Note: the PDK is modified. The flow below ran on IHP SG13G2 with a modified .lib file, in which the cells' delays, pin capacitances and power were randomly rescaled. The results are therefore not those of the original IHP SG13G2. The other PDK files (.lef, .gds, wire RC) are unchanged.

File: src/rtl/hazard_ctrl.sv
// Pipeline hazard control: drives stall/flush for the four pipeline latches and the PC enable.
// Define HAZARD_PERF_CNT_EN to add saturating stall_cycles / flush_events counters.
module hazard_ctrl #(
    parameter int unsigned REG_W = 5,
    parameter int unsigned CNT_W = 32
) (
    input  logic             CLK,
    input  logic             nRST,
    input  logic             ihit,
    input  logic             dhit,
    input  logic             mem_access,
    input  logic             mem_halt,
    input  logic             ex_memread,
    input  logic [REG_W-1:0] ex_rd,
    input  logic [REG_W-1:0] id_rs,
    input  logic [REG_W-1:0] id_rt,
    input  logic             id_uses_rt,
    input  logic             branch_taken,
    output logic             pc_en,
    output logic             fd_stall,
    output logic             fd_flush,
    output logic             de_stall,
    output logic             de_flush,
    output logic             em_stall,
    output logic             em_flush,
    output logic             mw_stall,
    output logic             mw_flush,
`ifdef HAZARD_PERF_CNT_EN
    output logic             halted,
    output logic [CNT_W-1:0] stall_cycles,
    output logic [CNT_W-1:0] flush_events
`else
    output logic             halted
`endif
);

    typedef logic [CNT_W-1:0] cnt_t;

    typedef enum logic [1:0] {
        StRun,
        StDwait,
        StHalted
    } state_e;

    state_e r_state;
    state_e w_state_d;
    logic   r_pend_flush;
    logic   w_pend_flush_d;

    logic   w_dwait;
    logic   w_lu;

    assign w_dwait = mem_access & ~dhit;
    assign w_lu    = ex_memread & (ex_rd != '0) &
                     ((ex_rd == id_rs) | (id_uses_rt & (ex_rd == id_rt)));

    // State register
    always_ff @(posedge CLK or negedge nRST) begin
        if (!nRST) begin
            r_state      <= StRun;
            r_pend_flush <= 1'b0;
        end else begin
            r_state      <= w_state_d;
            r_pend_flush <= w_pend_flush_d;
        end
    end

    // Next-state logic
    always_comb begin
        w_state_d      = r_state;
        w_pend_flush_d = r_pend_flush;
        unique case (r_state)
            StRun, StDwait: begin
                if (w_dwait) begin
                    w_state_d = StDwait;
                    // A redirect seen while stalled is replayed once the memory frees up.
                    w_pend_flush_d = r_pend_flush | branch_taken;
                end else begin
                    w_state_d = mem_halt ? StHalted : StRun;
                    if (ihit && (branch_taken || r_pend_flush)) begin
                        w_pend_flush_d = 1'b0;
                    end
                end
            end
            StHalted: begin
                w_state_d = StHalted;
            end
            default: begin
                w_state_d = StRun;
            end
        endcase
    end

    // Output logic
    always_comb begin
        pc_en    = 1'b0;
        fd_stall = 1'b0;
        fd_flush = 1'b0;
        de_stall = 1'b0;
        de_flush = 1'b0;
        em_stall = 1'b0;
        em_flush = 1'b0;
        mw_stall = 1'b0;
        mw_flush = 1'b0;
        if (nRST) begin
            unique case (r_state)
                StHalted: begin
                    fd_stall = 1'b1;
                    de_stall = 1'b1;
                    em_stall = 1'b1;
                    mw_flush = 1'b1;
                end
                default: begin
                    if (w_dwait) begin
                        fd_stall = 1'b1;
                        de_stall = 1'b1;
                        em_stall = 1'b1;
                        mw_flush = 1'b1;
                    end else if (!ihit && branch_taken) begin
                        // Hold the branch in EX until the redirected fetch can start.
                        fd_stall = 1'b1;
                        de_stall = 1'b1;
                        em_flush = 1'b1;
                    end else if (!ihit) begin
                        fd_flush = 1'b1;
                    end else if (branch_taken || r_pend_flush) begin
                        pc_en    = 1'b1;
                        fd_flush = 1'b1;
                        de_flush = 1'b1;
                    end else if (w_lu) begin
                        fd_stall = 1'b1;
                        de_flush = 1'b1;
                    end else begin
                        pc_en = 1'b1;
                    end
                end
            endcase
        end
    end

    assign halted = (r_state == StHalted);

`ifdef HAZARD_PERF_CNT_EN
    cnt_t r_stall_cycles;
    cnt_t r_flush_events;

    always_ff @(posedge CLK or negedge nRST) begin
        if (!nRST) begin
            r_stall_cycles <= '0;
            r_flush_events <= '0;
        end else if (r_state != StHalted) begin
            if (!pc_en && (r_stall_cycles != '1)) begin
                r_stall_cycles <= r_stall_cycles + cnt_t'(1);
            end
            if (fd_flush && de_flush && (r_flush_events != '1)) begin
                r_flush_events <= r_flush_events + cnt_t'(1);
            end
        end
    end

    assign stall_cycles = r_stall_cycles;
    assign flush_events = r_flush_events;
`endif

endmodule
File: config.mk
export PLATFORM = ihp-sg13g2
export DESIGN_NAME = hazard_ctrl
export DESIGN_NICKNAME = d
export VERILOG_FILES = /design/src/rtl/hazard_ctrl.sv
export SDC_FILE = /design/constraint.sdc
export NUM_CORES = 1
export LEC_CHECK = 0
export ABC_AREA = 1
export BUFFER_PORTS_ARGS = -buffer_cell sg13g2_buf_1
export CAP_MARGIN = 30
export CORE_AREA = 20 20 83 86
export CTS_CLUSTER_DIAMETER = 80
export CTS_CLUSTER_SIZE = 8
export DETAILED_ROUTE_END_ITERATION = 7
export DIE_AREA = 0 0 103 106
export LIB_FILES = /design/modified/sg13g2_stdcell_typ_1p20V_25C.lib
export MAX_ROUTING_LAYER = Metal4
export PLACE_DENSITY_LB_ADDON = 0.3
export SLEW_MARGIN = 20
export SYNTH_ARGS = -nofsm -noshare
export SYNTH_HDL_FRONTEND = slang
export SYNTH_SLANG_ARGS = --single-unit
File: constraint.sdc
create_clock -name CLK -period 1.2 [get_ports CLK]
set_clock_uncertainty 0.2 [all_clocks]
set_input_delay 0.12 -clock CLK [delete_from_list [all_inputs] [get_ports CLK]]
set_output_delay 0.12 -clock CLK [all_outputs]
set_load 0.01 [all_outputs]
File: ihp-sg13g2_excerpts/config.mk
# From ihp-sg13g2/config.mk (excerpt)
# A value set with ?= is a default, which the design's own settings replace.
export DONT_USE_CELLS += \
sg13g2_lgcp_1 \
sg13g2_sighold \
sg13g2_slgcp_1 \
sg13g2_dfrbp_2
export CORE_MARGIN ?= 17.5
export PLACE_DENSITY ?= 0.65
export MIN_ROUTING_LAYER    ?= Metal2
export MAX_ROUTING_LAYER    ?= Metal5
File: ihp-sg13g2_excerpts/tech.lef
# From ihp-sg13g2/lef/sg13g2_tech.lef (excerpt)
LAYER Metal2
  TYPE ROUTING ;
  DIRECTION VERTICAL ;
  PITCH 0.48 ;
  WIDTH 0.20 ;
END Metal2
LAYER Metal3
  TYPE ROUTING ;
  DIRECTION HORIZONTAL ;
  PITCH 0.42 ;
  WIDTH 0.20 ;
END Metal3
LAYER Metal4
  TYPE ROUTING ;
  DIRECTION VERTICAL ;
  PITCH 0.48 ;
  WIDTH 0.20 ;
END Metal4
LAYER Metal5
  TYPE ROUTING ;
  DIRECTION HORIZONTAL ;
  PITCH 0.42 ;
  WIDTH 0.20 ;
END Metal5
# From ihp-sg13g2/lef/sg13g2_stdcell.lef (excerpt)
SITE CoreSite
  CLASS CORE ;
  SIZE 0.48 BY 3.78 ;
END CoreSite
File: ihp-sg13g2_excerpts/setRC.tcl
# From ihp-sg13g2/setRC.tcl (excerpt)
# Resistance in kohm and capacitance in pF, per um of wire. Final timing uses extracted values instead.
set_layer_rc -layer Metal2 -resistance 2.53519E-03 -capacitance 1.69121E-04
set_layer_rc -layer Metal3 -resistance 1.54329E-03 -capacitance 1.82832E-04
set_layer_rc -layer Metal4 -resistance 6.31424E-04 -capacitance 1.66454E-04
set_layer_rc -layer Metal5 -resistance 6.84051E-04 -capacitance 8.57431E-05
set_wire_rc -signal -resistance 2.07259E-03 -capacitance 1.73072E-04
set_wire_rc -clock -resistance 2.48603E-03 -capacitance 1.44812E-04
File: ihp-sg13g2_excerpts/modified/cells.lib
/* modified .lib (not the original values) */
/* Excerpt of the modified library that the flow read. Cells: for some kinds of gate, the type with
   the most total area after synthesis of the first run. Some cells of the worst setup path after
   layout of the first run are included. Delay tables are given for some arcs of that path, cut to
   the rows and columns near its slews and loads. Of an arc's conditions, only those that set its
   delay on the path are kept. The other tables are samples, cut to their first index points. Other
   cells, attributes and tables are omitted. */
/* /design/modified/sg13g2_stdcell_typ_1p20V_25C.lib (modified) */
library (sg13g2_stdcell_typ_1p20V_25C) {
  delay_model : table_lookup;
  capacitive_load_unit (1,pf);
  leakage_power_unit : "1pW";
  time_unit : "1ns";
  voltage_unit : "1V";
  nom_voltage : 1.2;
  power_lut_template (POWER_7x7ds1) {
    variable_1 : input_transition_time;
    variable_2 : total_output_net_capacitance;
  }
  lu_table_template (TIMING_DELAY_7x7ds1) {
    variable_1 : input_net_transition;
    variable_2 : total_output_net_capacitance;
  }
  power_lut_template (passive_POWER_7x1ds1) {
    variable_1 : input_transition_time;
  }
  cell (sg13g2_a21oi_1) {
    area : 9.072;
    cell_leakage_power : 82.4234;
    pin (Y) {
      direction : "output";
      function : "!((A1*A2)+B1)";
    }
    pin (A1) {
      direction : "input";
      capacitance : 0.0022303;
      rise_capacitance : 0.00220958;
      fall_capacitance : 0.00225102;
    }
    pin (A2) {
      direction : "input";
      capacitance : 0.00225662;
      rise_capacitance : 0.00229091;
      fall_capacitance : 0.00222234;
    }
    pin (B1) {
      direction : "input";
      capacitance : 0.00212993;
      rise_capacitance : 0.00218211;
      fall_capacitance : 0.00207776;
    }
  }
  cell (sg13g2_a21oi_2) {
    area : 14.5152;
    pin (Y) {
      direction : "output";
      function : "!((A1*A2)+B1)";
      timing () {
        related_pin : "B1";
        timing_sense : negative_unate;
        timing_type : combinational;
        when : "(A1 * !A2)";
        cell_rise (TIMING_DELAY_7x7ds1) {
          index_1 ("0.0186, 0.0966, 0.174");
          index_2 ("0.001, 0.0468");
          values ( \
            "0.0534649, 0.235673", \
            "0.0878522, 0.282537", \
            "0.107955, 0.327626" \
          );
        }
      }
    }
    pin (A1) {
      direction : "input";
      capacitance : 0.00430165;
      rise_capacitance : 0.004261;
      fall_capacitance : 0.00434229;
    }
    pin (A2) {
      direction : "input";
      capacitance : 0.00449941;
      rise_capacitance : 0.00456681;
      fall_capacitance : 0.00443201;
    }
    pin (B1) {
      direction : "input";
      capacitance : 0.00417368;
      rise_capacitance : 0.00427842;
      fall_capacitance : 0.00406893;
    }
  }
  cell (sg13g2_and3_1) {
    area : 12.7008;
    cell_leakage_power : 140.796;
    pin (X) {
      direction : "output";
      function : "(A*B*C)";
      timing () {
        related_pin : "A";
        timing_sense : positive_unate;
        timing_type : combinational;
        cell_rise (TIMING_DELAY_7x7ds1) {
          index_1 ("0.0186, 0.0966");
          index_2 ("0.001, 0.0234, 0.039");
          values ( \
            "0.0764153, 0.140682, 0.17805", \
            "0.103445, 0.168145, 0.205759" \
          );
        }
      }
    }
    pin (A) {
      direction : "input";
      capacitance : 0.00185108;
      rise_capacitance : 0.00184588;
      fall_capacitance : 0.00185627;
    }
    pin (B) {
      direction : "input";
      capacitance : 0.00183552;
      rise_capacitance : 0.00186627;
      fall_capacitance : 0.00180477;
    }
    pin (C) {
      direction : "input";
      capacitance : 0.00184141;
      rise_capacitance : 0.00188093;
      fall_capacitance : 0.0018019;
    }
  }
  cell (sg13g2_buf_1) {
    area : 7.2576;
    cell_leakage_power : 119.142;
    pin (X) {
      direction : "output";
      function : "A";
      timing () {
        related_pin : "A";
        timing_sense : positive_unate;
        timing_type : combinational;
        cell_fall (TIMING_DELAY_7x7ds1) {
          index_1 ("0.0186, 0.0966, 0.174");
          index_2 ("0.001, 0.0234");
          values ( \
            "0.0495364, 0.101418", \
            "0.0803524, 0.133608", \
            "0.0990957, 0.153656" \
          );
        }
      }
    }
    pin (A) {
      direction : "input";
      capacitance : 0.00239919;
      rise_capacitance : 0.00243029;
      fall_capacitance : 0.00236809;
    }
  }
  cell (sg13g2_buf_2) {
    area : 9.072;
    pin (X) {
      direction : "output";
      function : "A";
      timing () {
        related_pin : "A";
        timing_sense : positive_unate;
        timing_type : combinational;
        cell_fall (TIMING_DELAY_7x7ds1) {
          index_1 ("0.0186, 0.0966, 0.174");
          index_2 ("0.001, 0.0468");
          values ( \
            "0.0573848, 0.115214", \
            "0.091489, 0.15054", \
            "0.113911, 0.174753" \
          );
        }
      }
    }
    pin (A) {
      direction : "input";
      capacitance : 0.00277642;
      rise_capacitance : 0.00282278;
      fall_capacitance : 0.00273005;
    }
  }
  cell (sg13g2_dfrbpq_1) {
    area : 48.9888;
    cell_leakage_power : 551.357;
    pin (Q) {
      direction : "output";
      function : "IQ";
    }
    pin (CLK) {
      direction : "input";
      capacitance : 0.00282507;
      rise_capacitance : 0.00302874;
      fall_capacitance : 0.00258746;
      internal_power () {
        rise_power (passive_POWER_7x1ds1) {
          index_1 ("0.0186, 0.0966");
          values ( \
            "0.0107154, 0.0103407" \
          );
        }
      }
    }
    pin (D) {
      direction : "input";
      capacitance : 0.00144801;
      rise_capacitance : 0.00143772;
      fall_capacitance : 0.00145831;
    }
    pin (RESET_B) {
      direction : "input";
      capacitance : 0.00518839;
      rise_capacitance : 0.00519852;
      fall_capacitance : 0.00517995;
    }
    ff (IQ,IQN) {
      clear : "RESET_B'";
      clocked_on : "CLK";
      next_state : "D";
    }
  }
  cell (sg13g2_dfrbpq_2) {
    area : 50.8032;
    pin (Q) {
      direction : "output";
      function : "IQ";
      timing () {
        related_pin : "CLK";
        timing_sense : non_unate;
        timing_type : rising_edge;
        cell_fall (TIMING_DELAY_7x7ds1) {
          index_1 ("0.0186, 0.0966");
          index_2 ("0.001, 0.0468, 0.078");
          values ( \
            "0.198487, 0.272711, 0.314431", \
            "0.243204, 0.317342, 0.359107" \
          );
        }
      }
    }
    pin (CLK) {
      direction : "input";
      capacitance : 0.00283464;
      rise_capacitance : 0.00303865;
      fall_capacitance : 0.00259662;
    }
    pin (D) {
      direction : "input";
      capacitance : 0.00145175;
      rise_capacitance : 0.0014416;
      fall_capacitance : 0.0014619;
    }
    pin (RESET_B) {
      direction : "input";
      capacitance : 0.00523333;
      rise_capacitance : 0.0052439;
      fall_capacitance : 0.00522453;
    }
    ff (IQ,IQN) {
      clear : "RESET_B'";
      clocked_on : "CLK";
      next_state : "D";
    }
  }
  cell (sg13g2_inv_1) {
    area : 5.4432;
    cell_leakage_power : 62.3732;
    pin (Y) {
      direction : "output";
      function : "!(A)";
      internal_power () {
        related_pin : "A";
        rise_power (POWER_7x7ds1) {
          index_1 ("0.0186, 0.0966, 0.174");
          index_2 ("0.001, 0.0234, 0.039");
          values ( \
            "0.00119951, 0.0015425, 0.00153778", \
            "0.00119916, 0.00135157, 0.00141213", \
            "0.00134411, 0.00130757, 0.00134415" \
          );
        }
      }
    }
    pin (A) {
      direction : "input";
      capacitance : 0.00243733;
      rise_capacitance : 0.00248132;
      fall_capacitance : 0.00239335;
    }
  }
  cell (sg13g2_inv_2) {
    area : 7.2576;
    pin (Y) {
      direction : "output";
      function : "!(A)";
      timing () {
        related_pin : "A";
        timing_sense : negative_unate;
        timing_type : combinational;
        cell_fall (TIMING_DELAY_7x7ds1) {
          index_1 ("0.0186, 0.0966");
          index_2 ("0.001, 0.0468");
          values ( \
            "0.0150534, 0.0623502", \
            "0.0297697, 0.102007" \
          );
        }
      }
    }
    pin (A) {
      direction : "input";
      capacitance : 0.00482365;
      rise_capacitance : 0.00490994;
      fall_capacitance : 0.00473735;
    }
  }
  cell (sg13g2_nand2_1) {
    area : 7.2576;
    cell_leakage_power : 70.6837;
    pin (Y) {
      direction : "output";
      function : "!(A*B)";
    }
    pin (A) {
      direction : "input";
      capacitance : 0.00222217;
      rise_capacitance : 0.00225428;
      fall_capacitance : 0.00219005;
    }
    pin (B) {
      direction : "input";
      capacitance : 0.00229315;
      rise_capacitance : 0.00238394;
      fall_capacitance : 0.00220235;
    }
  }
  cell (sg13g2_nand2_2) {
    area : 10.8864;
    pin (Y) {
      direction : "output";
      function : "!(A*B)";
      timing () {
        related_pin : "A";
        timing_sense : negative_unate;
        timing_type : combinational;
        cell_fall (TIMING_DELAY_7x7ds1) {
          index_1 ("0.0186, 0.0966");
          index_2 ("0.001, 0.0468");
          values ( \
            "0.0405281, 0.187591", \
            "0.0710497, 0.248032" \
          );
        }
      }
    }
    pin (A) {
      direction : "input";
      capacitance : 0.00430555;
      rise_capacitance : 0.00437685;
      fall_capacitance : 0.00423425;
    }
    pin (B) {
      direction : "input";
      capacitance : 0.00439911;
      rise_capacitance : 0.00458328;
      fall_capacitance : 0.00421494;
    }
  }
  cell (sg13g2_nor2_1) {
    area : 7.2576;
    cell_leakage_power : 52.2418;
    pin (Y) {
      direction : "output";
      function : "!(A+B)";
    }
    pin (A) {
      direction : "input";
      capacitance : 0.00310149;
      rise_capacitance : 0.00307242;
      fall_capacitance : 0.00313056;
    }
    pin (B) {
      direction : "input";
      capacitance : 0.00297744;
      rise_capacitance : 0.00305263;
      fall_capacitance : 0.00290225;
    }
  }
  cell (sg13g2_nor2_2) {
    area : 10.8864;
    pin (Y) {
      direction : "output";
      function : "!(A+B)";
      timing () {
        related_pin : "B";
        timing_sense : negative_unate;
        timing_type : combinational;
        cell_rise (TIMING_DELAY_7x7ds1) {
          index_1 ("0.0186, 0.0966, 0.174");
          index_2 ("0.001, 0.0234");
          values ( \
            "0.0441065, 0.14103", \
            "0.0732506, 0.189204", \
            "0.0882473, 0.22949" \
          );
        }
      }
    }
    pin (A) {
      direction : "input";
      capacitance : 0.00591939;
      rise_capacitance : 0.00587275;
      fall_capacitance : 0.00596602;
    }
    pin (B) {
      direction : "input";
      capacitance : 0.00571641;
      rise_capacitance : 0.00586614;
      fall_capacitance : 0.00556666;
    }
  }
  cell (sg13g2_o21ai_1) {
    area : 9.072;
    cell_leakage_power : 93.7136;
    pin (Y) {
      direction : "output";
      function : "!((A1+A2)*B1)";
      timing () {
        related_pin : "A1";
        timing_sense : negative_unate;
        timing_type : combinational;
        cell_rise (TIMING_DELAY_7x7ds1) {
          index_1 ("0.0186, 0.0966");
          index_2 ("0.001, 0.0234, 0.039");
          values ( \
            "0.0895676, 0.29966, 0.443519", \
            "0.127767, 0.343083, 0.48732" \
          );
        }
      }
    }
    pin (A1) {
      direction : "input";
      capacitance : 0.00306811;
      rise_capacitance : 0.0031524;
      fall_capacitance : 0.00298382;
    }
    pin (A2) {
      direction : "input";
      capacitance : 0.00303995;
      rise_capacitance : 0.00321006;
      fall_capacitance : 0.00286983;
    }
    pin (B1) {
      direction : "input";
      capacitance : 0.00292076;
      rise_capacitance : 0.00300265;
      fall_capacitance : 0.00283887;
    }
  }
  cell (sg13g2_tielo) {
    area : 7.2576;
    cell_leakage_power : 56.1126;
    pin (L_LO) {
      direction : "output";
      function : "0";
    }
  }
  cell (sg13g2_xor2_1) {
    area : 14.5152;
    cell_leakage_power : 109.042;
    pin (X) {
      direction : "output";
      function : "(A^B)";
      timing () {
        related_pin : "A";
        timing_sense : non_unate;
        timing_type : combinational;
        cell_rise (TIMING_DELAY_7x7ds1) {
          index_1 ("0.0186, 0.0966, 0.174");
          index_2 ("0.001, 0.0234");
          values ( \
            "0.0463937, 0.150627", \
            "0.0689983, 0.176776", \
            "0.0828315, 0.198788" \
          );
        }
      }
      internal_power () {
        related_pin : "B";
        rise_power (POWER_7x7ds1) {
          index_1 ("0.0186, 0.0966");
          index_2 ("0.001, 0.0234, 0.039");
          values ( \
            "0.00927694, 0.00873031, 0.00844771", \
            "0.00836716, 0.00829469, 0.0081121" \
          );
        }
      }
    }
    pin (A) {
      direction : "input";
      capacitance : 0.0053431;
      rise_capacitance : 0.00540669;
      fall_capacitance : 0.0052795;
    }
    pin (B) {
      direction : "input";
      capacitance : 0.00477612;
      rise_capacitance : 0.0048516;
      fall_capacitance : 0.00470064;
    }
  }
}
(results with the modified .lib)
# After elaboration in Yosys (flattened, before gate mapping)
# Cells that the tools add are included.
[word_totals] register_bits=3 input_bits=24 output_inout_bits=10 wordCells=63
[op_classes] n_eq_ne=4 n_mux=41 bitwise_logic=7 n_reduce_logical=9
[ops] cell="2-to-1 mux 1 bit" n=38
[ops] cell="== test 5 bit" n=2
[ops] cell="nonzero test 5 bit" n=1
[ops] cell="AND 1 bit" n=4
[ops] cell="2-to-1 mux 2 bit" n=2
[ops] cell="one-hot mux 2 bit (2 select lines)" n=1
[ops] cell="== test 2 x 1 -> 1 bit (second input constant)" n=1
[ops] cell="== test 2 bit (second input constant)" n=1
[ops] cell="logical AND 1 bit" n=2
[ops] cell="zero test 2 bit" n=1
[ops] cell="bitwise OR 1 bit" n=2
[ops] cell="AND reduction 2 bit" n=1
[ops] cell="nonzero test 2 bit" n=1
[ops] cell="OR reduction 2 bit" n=1
[ops] cell="zero test 1 bit" n=1
[ops] cell="logical OR 1 bit" n=1
[ops] cell="inverter 1 bit" n=1

# Logic depth before layout (Yosys ltp)
# Gate-level depths: netlist of the first run.
[logic_depth] word_depth=11 depth_mapped=8 ltp_nobuf=8

# Worst setup path after synthesis of the first run
# Ideal clock, no wire load.
[synth_timing] kind="flip-flop to output port" from="reg r_state[1]" to="out fd_stall" arrival_time_ps=798 t_required_ps=880 slack_ps=82 path_stages_with_launch=9 path_buffers=0 path_cell_list="dfrbpq_1 -> inv_2 -> nor2_2 -> a21oi_2 -> inv_1 -> nor2_1 -> nor2_1 -> inv_1 -> nand2_2"
[synth_between] elab_chain_cells=3
[synth_lines] element="from (decl)" line="45" rtl="state_e r_state;"
[synth_lines] element="from (signal assigned)" line="60" rtl="r_state <= StRun;"
[synth_lines] element="from (signal assigned)" line="63" rtl="r_state <= w_state_d;"
[synth_lines] element="== test 2 bit"
[synth_lines] element="via halted" line="33" rtl="output logic halted"
[synth_lines] element="2-to-1 mux 1 bit" line="106" rtl="unique case (r_state)"
[synth_lines] element="2-to-1 mux 1 bit" line="105" rtl="if (nRST) begin"
[synth_lines] element="to (decl)" line="20" rtl="output logic fd_stall,"
# The timed path passes the listed nets, and every way through them passes these cells.

# Final worst setup path of the first run
[layout_timing] from="reg r_state[1]" to="out fd_stall"
[layout_between] elab_chain_cells=3
[layout_lines] element="== test 2 bit" line="106"
[layout_lines] element="2-to-1 mux 1 bit" line="106"
[layout_lines] element="2-to-1 mux 1 bit" line="105"
# Every way passes these cells.

# Use of the excerpt's cells after synthesis of the first run
[synth_cell_usage] cell="dfrbpq_1" n=3 area_um2=147.0
[synth_cell_usage] cell="xor2_1" n=5 area_um2=72.6
[synth_cell_usage] cell="inv_1" n=13 area_um2=70.8
[synth_cell_usage] cell="nor2_1" n=7 area_um2=50.8
[synth_cell_usage] cell="a21oi_1" n=5 area_um2=45.4
[synth_cell_usage] cell="a21oi_2" n=3 area_um2=43.5
[synth_cell_usage] cell="nand2_1" n=6 area_um2=43.5
[synth_cell_usage] cell="and3_1" n=3 area_um2=38.1
[synth_cell_usage] cell="nand2_2" n=3 area_um2=32.7
[synth_cell_usage] cell="nor2_2" n=3 area_um2=32.7
[synth_cell_usage] cell="buf_1" n=2 area_um2=14.5
[synth_cell_usage] cell="o21ai_1" n=1 area_um2=9.1
[synth_cell_usage] cell="inv_2" n=1 area_um2=7.3
[synth_cell_usage] cell="tielo" n=1 area_um2=7.3
[synth_cell_usage] cell="types not in the excerpt (6)" n=11 area_um2=128.8
[synth_cell_usage] cell="total" n=67 area_um2=743.9

# Worst setup path after layout of the first run, arc by arc
# With extracted wires. A load is pins plus wire; the timer also models wire resistance, so a delay can differ from the table's value at that load.
[layout_launch] kind="flip-flop to output port" launch_clock_arrival_ns=0.1227
[layout_path_arcs] cell="dfrbpq_2" pins="CLK to Q" edge_in_out="rise to fall" input_wire_delay_ns=0.0000 in_slew_ns=0.0255 output_load_pF=0.0115 cell_delay_ns=0.2193
[layout_path_arcs] cell="inv_2" pins="A to Y" edge_in_out="fall to rise" input_wire_delay_ns=0.0002 in_slew_ns=0.0369 output_load_pF=0.0112 cell_delay_ns=0.0328
[layout_path_arcs] cell="nor2_2" pins="B to Y" edge_in_out="rise to fall" input_wire_delay_ns=0.0001 in_slew_ns=0.0280 output_load_pF=0.0090 cell_delay_ns=0.0467
[layout_path_arcs] cell="a21oi_2" pins="B1 to Y" edge_in_out="fall to rise" input_wire_delay_ns=0.0001 in_slew_ns=0.0431 output_load_pF=0.0093 cell_delay_ns=0.0978
[layout_path_arcs] cell="inv_2" pins="A to Y" edge_in_out="rise to fall" input_wire_delay_ns=0.0001 in_slew_ns=0.0874 output_load_pF=0.0104 cell_delay_ns=0.0423
[layout_path_arcs] cell="buf_1" pins="A to X" edge_in_out="fall to fall" input_wire_delay_ns=0.0001 in_slew_ns=0.0284 output_load_pF=0.0062 cell_delay_ns=0.0654
[layout_path_arcs] cell="nor2_2" pins="B to Y" edge_in_out="fall to rise" input_wire_delay_ns=0.0000 in_slew_ns=0.0269 output_load_pF=0.0070 cell_delay_ns=0.0738
[layout_path_arcs] cell="nor2_2" pins="A to Y" edge_in_out="rise to fall" input_wire_delay_ns=0.0001 in_slew_ns=0.0670 output_load_pF=0.0061 cell_delay_ns=0.0678
[layout_path_arcs] cell="inv_1" pins="A to Y" edge_in_out="fall to rise" input_wire_delay_ns=0.0000 in_slew_ns=0.0450 output_load_pF=0.0049 cell_delay_ns=0.0345
[layout_path_arcs] cell="nand2_2" pins="A to Y" edge_in_out="rise to fall" input_wire_delay_ns=0.0000 in_slew_ns=0.0279 output_load_pF=0.0040 cell_delay_ns=0.0539
[layout_path_arcs] cell="buf_2" pins="A to X" edge_in_out="fall to fall" input_wire_delay_ns=0.0000 in_slew_ns=0.0397 output_load_pF=0.0122 cell_delay_ns=0.0808
[layout_path_end] arrival_time_ns=0.9388 t_required_ns=0.8800 slack_ns=-0.0588

(results with the modified .lib)
==> results of run 1 <==
-- worst register-to-register path, delay by kind of cell (launching register included) --
| kind | cells | stage delay (ps) |
|---|---|---|
| compound gates | 1 | 80 |
| buf+inv | 2 | 110 |
| flops | 1 | 220 |
| simple gates | 1 | 120 |
-- through the flow --
step	util, %	area, um^2	total power, mW	worst slack (ps)
after detailed placement	27.2	1030	0.366	-56.1
after floorplan	-	744	0.280	81.8
final	29.5	1110	0.464	-58.8
after global routing	29.5	1110	0.506	-166
after global placement	27.2	1030	0.362	-30.5
after CTS	29.5	1110	0.468	-65.8
-- routing by layer --
layer   share of wire (%)  track usage (%)  routed length, um  vias up
Metal1                  -                -                  -      292
Metal2                 42             5.70                943      213
Metal3                 58             6.06               1280        0
Metal4                  0                0                  0        0
Metal5                  0                -                  0        -
-- repair_timing --
action | in CTS | in global routing
setup endpoints to repair | 5 | 6
endpoints found under the hold margin | 0 | 0
gates resized for setup | 13 | 0
setup buffers | 2 | 0
pin swaps | 3 | 1
-- cell type report --
class	count	area, um^2
multi-input cells	47	517
tie cells	1	7.26
clock buffers	4	36.3
repair buffers	43	323
flip-flops and latches	3	149
fillers	274	2660
inverters	14	79.8
-- logic make-up (layout without fill, tap and decap cells) --
group	count (synthesis)	in the layout	synth area share, %
simple gates	30	30	38.0
buf+inv	16	61	12.4
compound gates	9	9	13.2
xor+xnor	8	8	15.6
flops	3	3	19.8
other cells	1	1	0.976
-- cell usage in the layout (no fill, tap or decap), drive strengths merged --
master  count
dfrbpq      3
nand3       2
nor4        1
and3        3
nand2       9
nor2       10
xnor2       3
nor3        1
o21ai       1
a21oi       8
inv        14
nand2b      1
tielo       1
xor2        5
and2        3
buf        47
-- sequential cells by signal, summed over array words and instances (netlist names) --
signal,count
r_pend_flush,1
r_state,2
-- power by group through the flow --
stage | clock network, mW | logic [mW] | registers (mW)
finish | 0.0773 | 0.208 | 0.180
global route | 0.0858 | 0.239 | 0.181
CTS | 0.0786 | 0.210 | 0.179
detailed placement | 0 | 0.189 | 0.177
global placement | 0 | 0.186 | 0.176
floorplan | 0 | 0.104 | 0.176
-- final timing paths --
check | to
worst max-delay path | fd_stall
worst min-delay path | r_state[0]
worst max register to register | r_pend_flush
worst min register to register | r_state[0]
max in group asynchronous | r_state[1]
min in group asynchronous | r_pend_flush
==> impl_metrics.toml, run 1 <==
[clocking]
clk_latency_ps = 130
cts_tree = "built"
numCtsBuffers = 3
cts.sinks = 3
cts.path.max_buffers = 2
clkTransAtPathRegs_ps = 30
root_buffer = "buf_2"
postCtsHoldBufs = 0
cts_max_level = 1

[setup_path]
cp-startpoint = "r_state[1]"
regToRegSetupSlack_ps = 320
arrival_ps = 940
required_ps = 880
critPathBufInv = 5
cpMostUsedCell = "nor2_2"
r2r.worst_path.cells = 4
crit_path_max_incr_delay_ps = 220
worst-path-max-fanout = 2
crit_cells = 10
critical_path_class = "flip-flop to primary output"
path_cells = "inv_2 -> nor2_2 -> a21oi_2 -> inv_2 -> buf_1 -> nor2_2 -> nor2_2 -> inv_1 -> nand2_2 -> buf_2"
crit_family = "buffers and inverters"
start_kind = "flip-flop"
r2r_start = "r_state[1]"
cp_slowest_cell = "dfrbpq_2"
worst_setup_path_end_kind = "primary output"

[hold_path]
hold_class = "input port to flip-flop"
hp-start = "mem_access"
hold_depth = 3

[pwr]
p_clk_share_pct = 16.6
pwr-share-comb_pct = 44.7
pwr_density_cell_mw_per_mm2 = 418
ir_worst_vdd_mv = 1.49
p_leak_nw = 163
p_sw_share_pct = 35.5
pwr-share-seq_pct = 38.7
p_int_mw = 0.299
p_sw_mw = 0.165

[placement]
gp_congestion = 0.741
dp_hpwl_mm = 1.93
dp.cells = 106
io_buffers = 32

[global_route]
grt_max_degree = 5
grt_first_pass_wirelength_mm = 3.48
first_global_vias = 595
antenna_found_initial = 0
gr-usage-all-layers_pct = 4.17
overflow = 0

[logic_synthesis]
ys_top_cells_by_count = "inv_1, nor2_1, nand2_1"
synth_flop_cell = "dfrbpq_1"
synth.distinct_cells = 20
syn_area_um2 = 744
synth_top_area_share_pct = 19.8
syn_area_per_cell_um2 = 11.1
syn-num-nets = 91
postSynthCellCount = 67
ys_ff_latch = 3
yosysTopAreaCell = "dfrbpq_1"
ys_seq_area_share_pct = 19.8
yosysWarnings = 1
yosysMostFrequentCell = "inv_1"
synth.area.top_cells = "dfrbpq_1, xor2_1, inv_1"

[floorplanning]
io_pins = 34
row_count = 16
nWellTaps = 0
dieArea_mm2 = 0.0109
die_h_um = 106
die_w_um = 103
initial_utilization_pct = 19.7
core_area_mm2 = 0.00377

[run_status]
status = "finished with violations"
violations = "setup timing"

[cells_and_area]
area_delta_synth_final_pct = 49.5
n_antenna_cell = 0
drive_above_1_share_pct = 25.0
fin_cells = 112
fin_nets = 137

[sta]
tightest_slew_ps = 165
tns_ps = -190
rsz0062_at_grt = "yes"
fin_crit_sh_pct = 105
drv_fanout = 0
timing.hold.ws_ps = 54.5
finalHoldViolCount = 0
finalWorstSetupSlack_ps = -58.8
min_period_ps = 1260
timing.slew.headroom_pct = 93.4
setup_viol = 4
finalMaxSlewViolations = 0
max_freq_mhz = 794

[drt]
dr.first_iter.drc_count = 26
vias = 505
drt_pass1_iterations = 4
viasPerCell = 4.51
finalWirelength_mm = 2.23
drc = 0
final_antenna_net_count = 0
routedWlPerCell_um = 19.9

[flow_run]
max-cap-violations = 0
No activity file was read; power rests on OpenSTA's default activity.
==> run 2: changes to the inputs <==
--- a/config.mk
+++ b/config.mk
@@ -9,6 +9,7 @@
 export BUFFER_PORTS_ARGS = -buffer_cell sg13g2_buf_1
 export CAP_MARGIN = 30
 export CORE_AREA = 20 20 83 86
+export CTS_BUF_LIST = sg13g2_buf_2
 export CTS_CLUSTER_DIAMETER = 80
 export CTS_CLUSTER_SIZE = 8
 export DETAILED_ROUTE_END_ITERATION = 7
==> constraint.sdc (replaced) <==
create_clock -name CLK -period 1.6 [get_ports CLK]
set_clock_uncertainty 0.2 [all_clocks]
set_input_delay 0.16 -clock CLK [delete_from_list [all_inputs] [get_ports CLK]]
set_output_delay 0.16 -clock CLK [all_outputs]
set_load 0.01 [all_outputs]
(results with the modified .lib)
==> impl_metrics.toml, run 2 (synthesized netlist as in run 1, its figures left out) <==
[pwr]
p_leak_nw = 167
ir_worst_vdd_mv = 0.772
pwr_density_cell_mw_per_mm2 = 314

[drt]
final_antenna_net_count = 0
drc = 0
drt_pass1_iterations = 4
viasPerCell = 4.69
dr_wl_metal3_mm = 1.23
finalWirelength_mm = 2.03
dr.first_iter.drc_count = 13
routedWlPerCell_um = 20.1
vias = 474
wl_metal4_um = 0
wl_metal2_um = 796

[cells_and_area]
largest_register_ffs = 2
area_delta_synth_final_pct = 34.1
final_common_cell = "buf_1"
max_flop_register = "r_state"
multiInputGateArea_um2 = 497
drive_above_1_share_pct = 14.9
fin_nets = 126
n_antenna_cell = 0
fill_cells = 283
final_cell_mix = "buf_1, inv_1, nor2_1"
largestRegisters = "r_state (2), r_pend_flush (1)"
final-seq-area_um2 = 147

[clocking]
cts_tree = "built"
numCtsBuffers = 3
cts_max_level = 1
cts.path.max_buffers = 2
postCtsHoldBufs = 0
root_buffer = "buf_2"
ctsResizeCount = 0
cts.sinks = 3
clk_latency_ps = 130
cts_setup_buffers = 0
clkTransAtPathRegs_ps = 30

[setup_path]
crit_path_max_incr_delay_ps = 240
arrival_ps = 1060
start_kind = "flip-flop"
critical_path_class = "flip-flop to primary output"
worst_setup_path_end_kind = "primary output"
cp_slowest_cell = "dfrbpq_1"
regToRegSetupSlack_ps = 720
required_ps = 1240
cpMostUsedCell = "nor2_2"
path_cells = "inv_2 -> nor2_2 -> a21oi_2 -> inv_1 -> nor2_2 -> nand2_1 -> a21oi_1 -> buf_1"
worst-path-max-fanout = 3

[placement]
gp_congestion = 0.735
io_buffers = 32
dp_hpwl_mm = 1.87

[floorplanning]
nWellTaps = 0
initial_utilization_pct = 19.7
die_h_um = 106
row_count = 16
io_pins = 34
core_area_mm2 = 0.00377
dieArea_mm2 = 0.0109
die_w_um = 103

[sta]
setup_viol = 0
timing.hold.ws_ps = 76.3
drv_fanout = 0
fin_crit_sh_pct = 88.9
min_period_ps = 1420
rsz0062_at_grt = "no"
tns_ps = 0
finalMaxSlewViolations = 0
tightest_slew_ps = 208
max_freq_mhz = 703
finalHoldViolCount = 0
timing.slew.headroom_pct = 91.7

[global_route]
antenna_found_initial = 0
grt_max_degree = 5
grt_first_pass_wirelength_mm = 3.10
gr-usage-all-layers_pct = 3.80
first_global_vias = 476
overflow = 0

[run_status]
status = "finished, final reports clean"

[flow_run]
max-cap-violations = 0

[hold_path]
hold_class = "input port to asynchronous set/reset pin"
run 2: routing by layer:
layer   global-route usage (%)  part of all wire (%)
Metal5                       -                     0
Metal4                       0                     0
Metal3                    5.56                    61
Metal2                    5.15                    39
run 2: area by class of cell:
class                   count  area share (%)
clock buffers               4            3.64
inverters                  14            7.82
multi-input cells          47            49.8
flip-flops and latches      3            14.7
tie cells                   1           0.727
repair buffers             32            23.3
run 2: final timing paths:
kind	startpoint	to	depth (start not counted)
worst max-delay path	r_state[1]	pc_en	8
worst min-delay path	nRST	r_state[0]	1
worst max register to register	r_pend_flush	r_pend_flush	2
worst min register to register	r_state[1]	r_state[0]	1
max in group asynchronous	nRST	r_state[1]	1
min in group CLK	mem_halt	r_state[1]	3
run 2: report_power, final:
group	switching [mW]	total (mW)	internal, mW
Clock	0.0237	0.0578	0.0339
Sequential	0.0111	0.135	0.124
Combinational	0.0739	0.121	0.0469
Total	0.109	0.314	0.205
run 2: worst max-delay path: cells and delay by family (launching register included):
| family | cells | cell delay [ps] |
|---|---|---|
| AO/OA/AOI/OAI | 2 | 220 |
| buffers and inverters | 3 | 220 |
| flip-flops | 1 | 240 |
| AND/OR/NAND/NOR | 3 | 260 |
run 2: stage by stage:
| step | total power, mW | std cells | worst slack [ps] | utilization [%] | cell area, um^2 |
|---|---|---|---|---|---|
| after detailed placement | 0.259 | 97 | 267 | 25.5 | 962 |
| final | 0.314 | 101 | 178 | 26.4 | 998 |
| after floorplan | 0.210 | 67 | 442 | - | 744 |
| after global routing | 0.340 | 101 | 18.5 | 26.4 | 998 |
| after global placement | 0.258 | 97 | 273 | 25.5 | 962 |
| after CTS | 0.319 | 101 | 153 | 26.4 | 998 |
==> run 3: changes to the inputs <==
--- a/config.mk
+++ b/config.mk
@@ -15,7 +15,6 @@
 export DETAILED_ROUTE_END_ITERATION = 7
 export DIE_AREA = 0 0 103 106
 export LIB_FILES = /design/modified/sg13g2_stdcell_typ_1p20V_25C.lib
-export MAX_ROUTING_LAYER = Metal4
 export PLACE_DENSITY_LB_ADDON = 0.3
 export SLEW_MARGIN = 20
 export SYNTH_ARGS = -nofsm -noshare
(results with the modified .lib)
==> impl_metrics.toml, run 3 (synthesized netlist as in run 1, its figures left out) <==
[drt]
viasPerCell = 4.54
wl_metal2_um = 814
dr.first_iter.drc_count = 15
dr_wl_metal3_mm = 1.21
drc = 0
wl_metal4_um = 0
highest_layer = "Metal3"
routedWlPerCell_um = 20.1
finalWirelength_mm = 2.03
drt_pass1_iterations = 4
final_antenna_net_count = 0
vias = 459

[cells_and_area]
final_cell_mix = "buf_1, inv_1, nor2_1"
largestRegisters = "r_state (2), r_pend_flush (1)"
final_common_cell = "buf_1"
fin_nets = 126
largest_register_ffs = 2
drive_above_1_share_pct = 14.9
area_delta_synth_final_pct = 34.1
n_antenna_cell = 0
fill_cells = 283
max_flop_register = "r_state"
fin_cells = 101

[clocking]
cts_tree = "built"
clk_latency_ps = 130
root_buffer = "buf_2"
postCtsHoldBufs = 0
cts.path.max_buffers = 2
ctsResizeCount = 0
numCtsBuffers = 3
cts_max_level = 1
cts_setup_buffers = 0
cts.sinks = 3
clkTransAtPathRegs_ps = 30

[sta]
tns_ps = 0
rsz0062_at_grt = "no"
finalHoldViolCount = 0
timing.slew.headroom_pct = 91.6
min_period_ps = 1420
drv_fanout = 0
fin_crit_sh_pct = 88.7
finalWorstSetupSlack_ps = 180
setup_viol = 0
max_freq_mhz = 704
finalMaxSlewViolations = 0
tightest_slew_ps = 210

[flow_run]
max-cap-violations = 0

[global_route]
grt_first_pass_wirelength_mm = 3.09
overflow = 0
gr-usage-all-layers_pct = 2.71
grt_max_degree = 5
antenna_found_initial = 0
first_global_vias = 476

[setup_path]
worst_setup_path_end_kind = "primary output"
worst-path-max-fanout = 3
arrival_ps = 1060
required_ps = 1240
cp-startpoint = "r_state[1]"
r2r_start = "r_pend_flush"
critical_path_class = "flip-flop to primary output"
start_kind = "flip-flop"

[pwr]
p_sw_mw = 0.108
pwr_density_cell_mw_per_mm2 = 314
power_mw = 0.313
p_sw_share_pct = 34.6
p_int_mw = 0.205
p_clk_share_pct = 18.4
ir_worst_vdd_mv = 0.769
pwr-share-comb_pct = 38.6
p_leak_nw = 167
pwr-share-seq_pct = 42.9

[run_status]
status = "finished, final reports clean"

[floorplanning]
die_h_um = 106
core_area_mm2 = 0.00377
dieArea_mm2 = 0.0109
io_pins = 34
row_count = 16
initial_utilization_pct = 19.7
die_w_um = 103
nWellTaps = 0

[hold_path]
hold_class = "input port to asynchronous set/reset pin"

[placement]
gp_congestion = 0.587
dp_hpwl_mm = 1.87
dp.cells = 97
io_buffers = 32
pre_cts_ws_ps = 267
==> run 3: cell counts in the layout (fill, tap and decap cells not counted) <==
Identical to the previous run, type by type.
==> run 3: worst paths after layout <==
check	cells after the start	end	slack (ps)
max	8	pc_en	180
min	1	r_state[0]	80
max reg2reg	2	r_pend_flush	720
min reg2reg	1	r_state[0]	180
max in group asynchronous	1	r_state[1]	1090
min in group CLK	3	r_state[1]	80
==> run 3: layer usage <==
metal   vias to the layer above  global-route usage [%]
Metal4                        0                       0
Metal2                      187                    5.15
Metal1                      272                       -
Metal5                        -                       0
Metal3                        0                    5.56
==> run 3: power groups by stage <==
stage               logic [mW]  registers, mW  clock network, mW
floorplan               0.0784          0.132                  0
global placement         0.123          0.135                  0
detailed placement       0.124          0.135                  0
CTS                      0.124          0.135             0.0601
global route             0.140          0.137             0.0639
finish                   0.121          0.134             0.0578
==> run 3: final cells by class <==
cell class / instances / area [um^2] / share of cell area (%)
multi-input combinational: 47 / 497 / 49.8
timing repair buffer: 32 / 232 / 23.3
sequential: 3 / 147 / 14.7
inverter: 14 / 78.0 / 7.82
clock buffer: 4 / 36.3 / 3.64
tie: 1 / 7.26 / 0.727
==> run 3: worst max-delay path, cell delays in order (launching register included) <==
cell      delay [ps]
dfrbpq_1         230
inv_2             40
nor2_2            50
a21oi_2           90
inv_1             60
nor2_2            90
nand2_1          120
a21oi_1          130
buf_1            120
==> run 3: stage by stage <==
stage | area (um^2) | hold WS (ps) | util [%]
final | 998 | 79.5 | 26.4
after global routing | 998 | 86.5 | 26.4
after CTS | 998 | 66.5 | 26.4
after detailed placement | 962 | 183 | 25.5
after global placement | 962 | 182 | 25.5
after floorplan | 744 | 75.4 | -
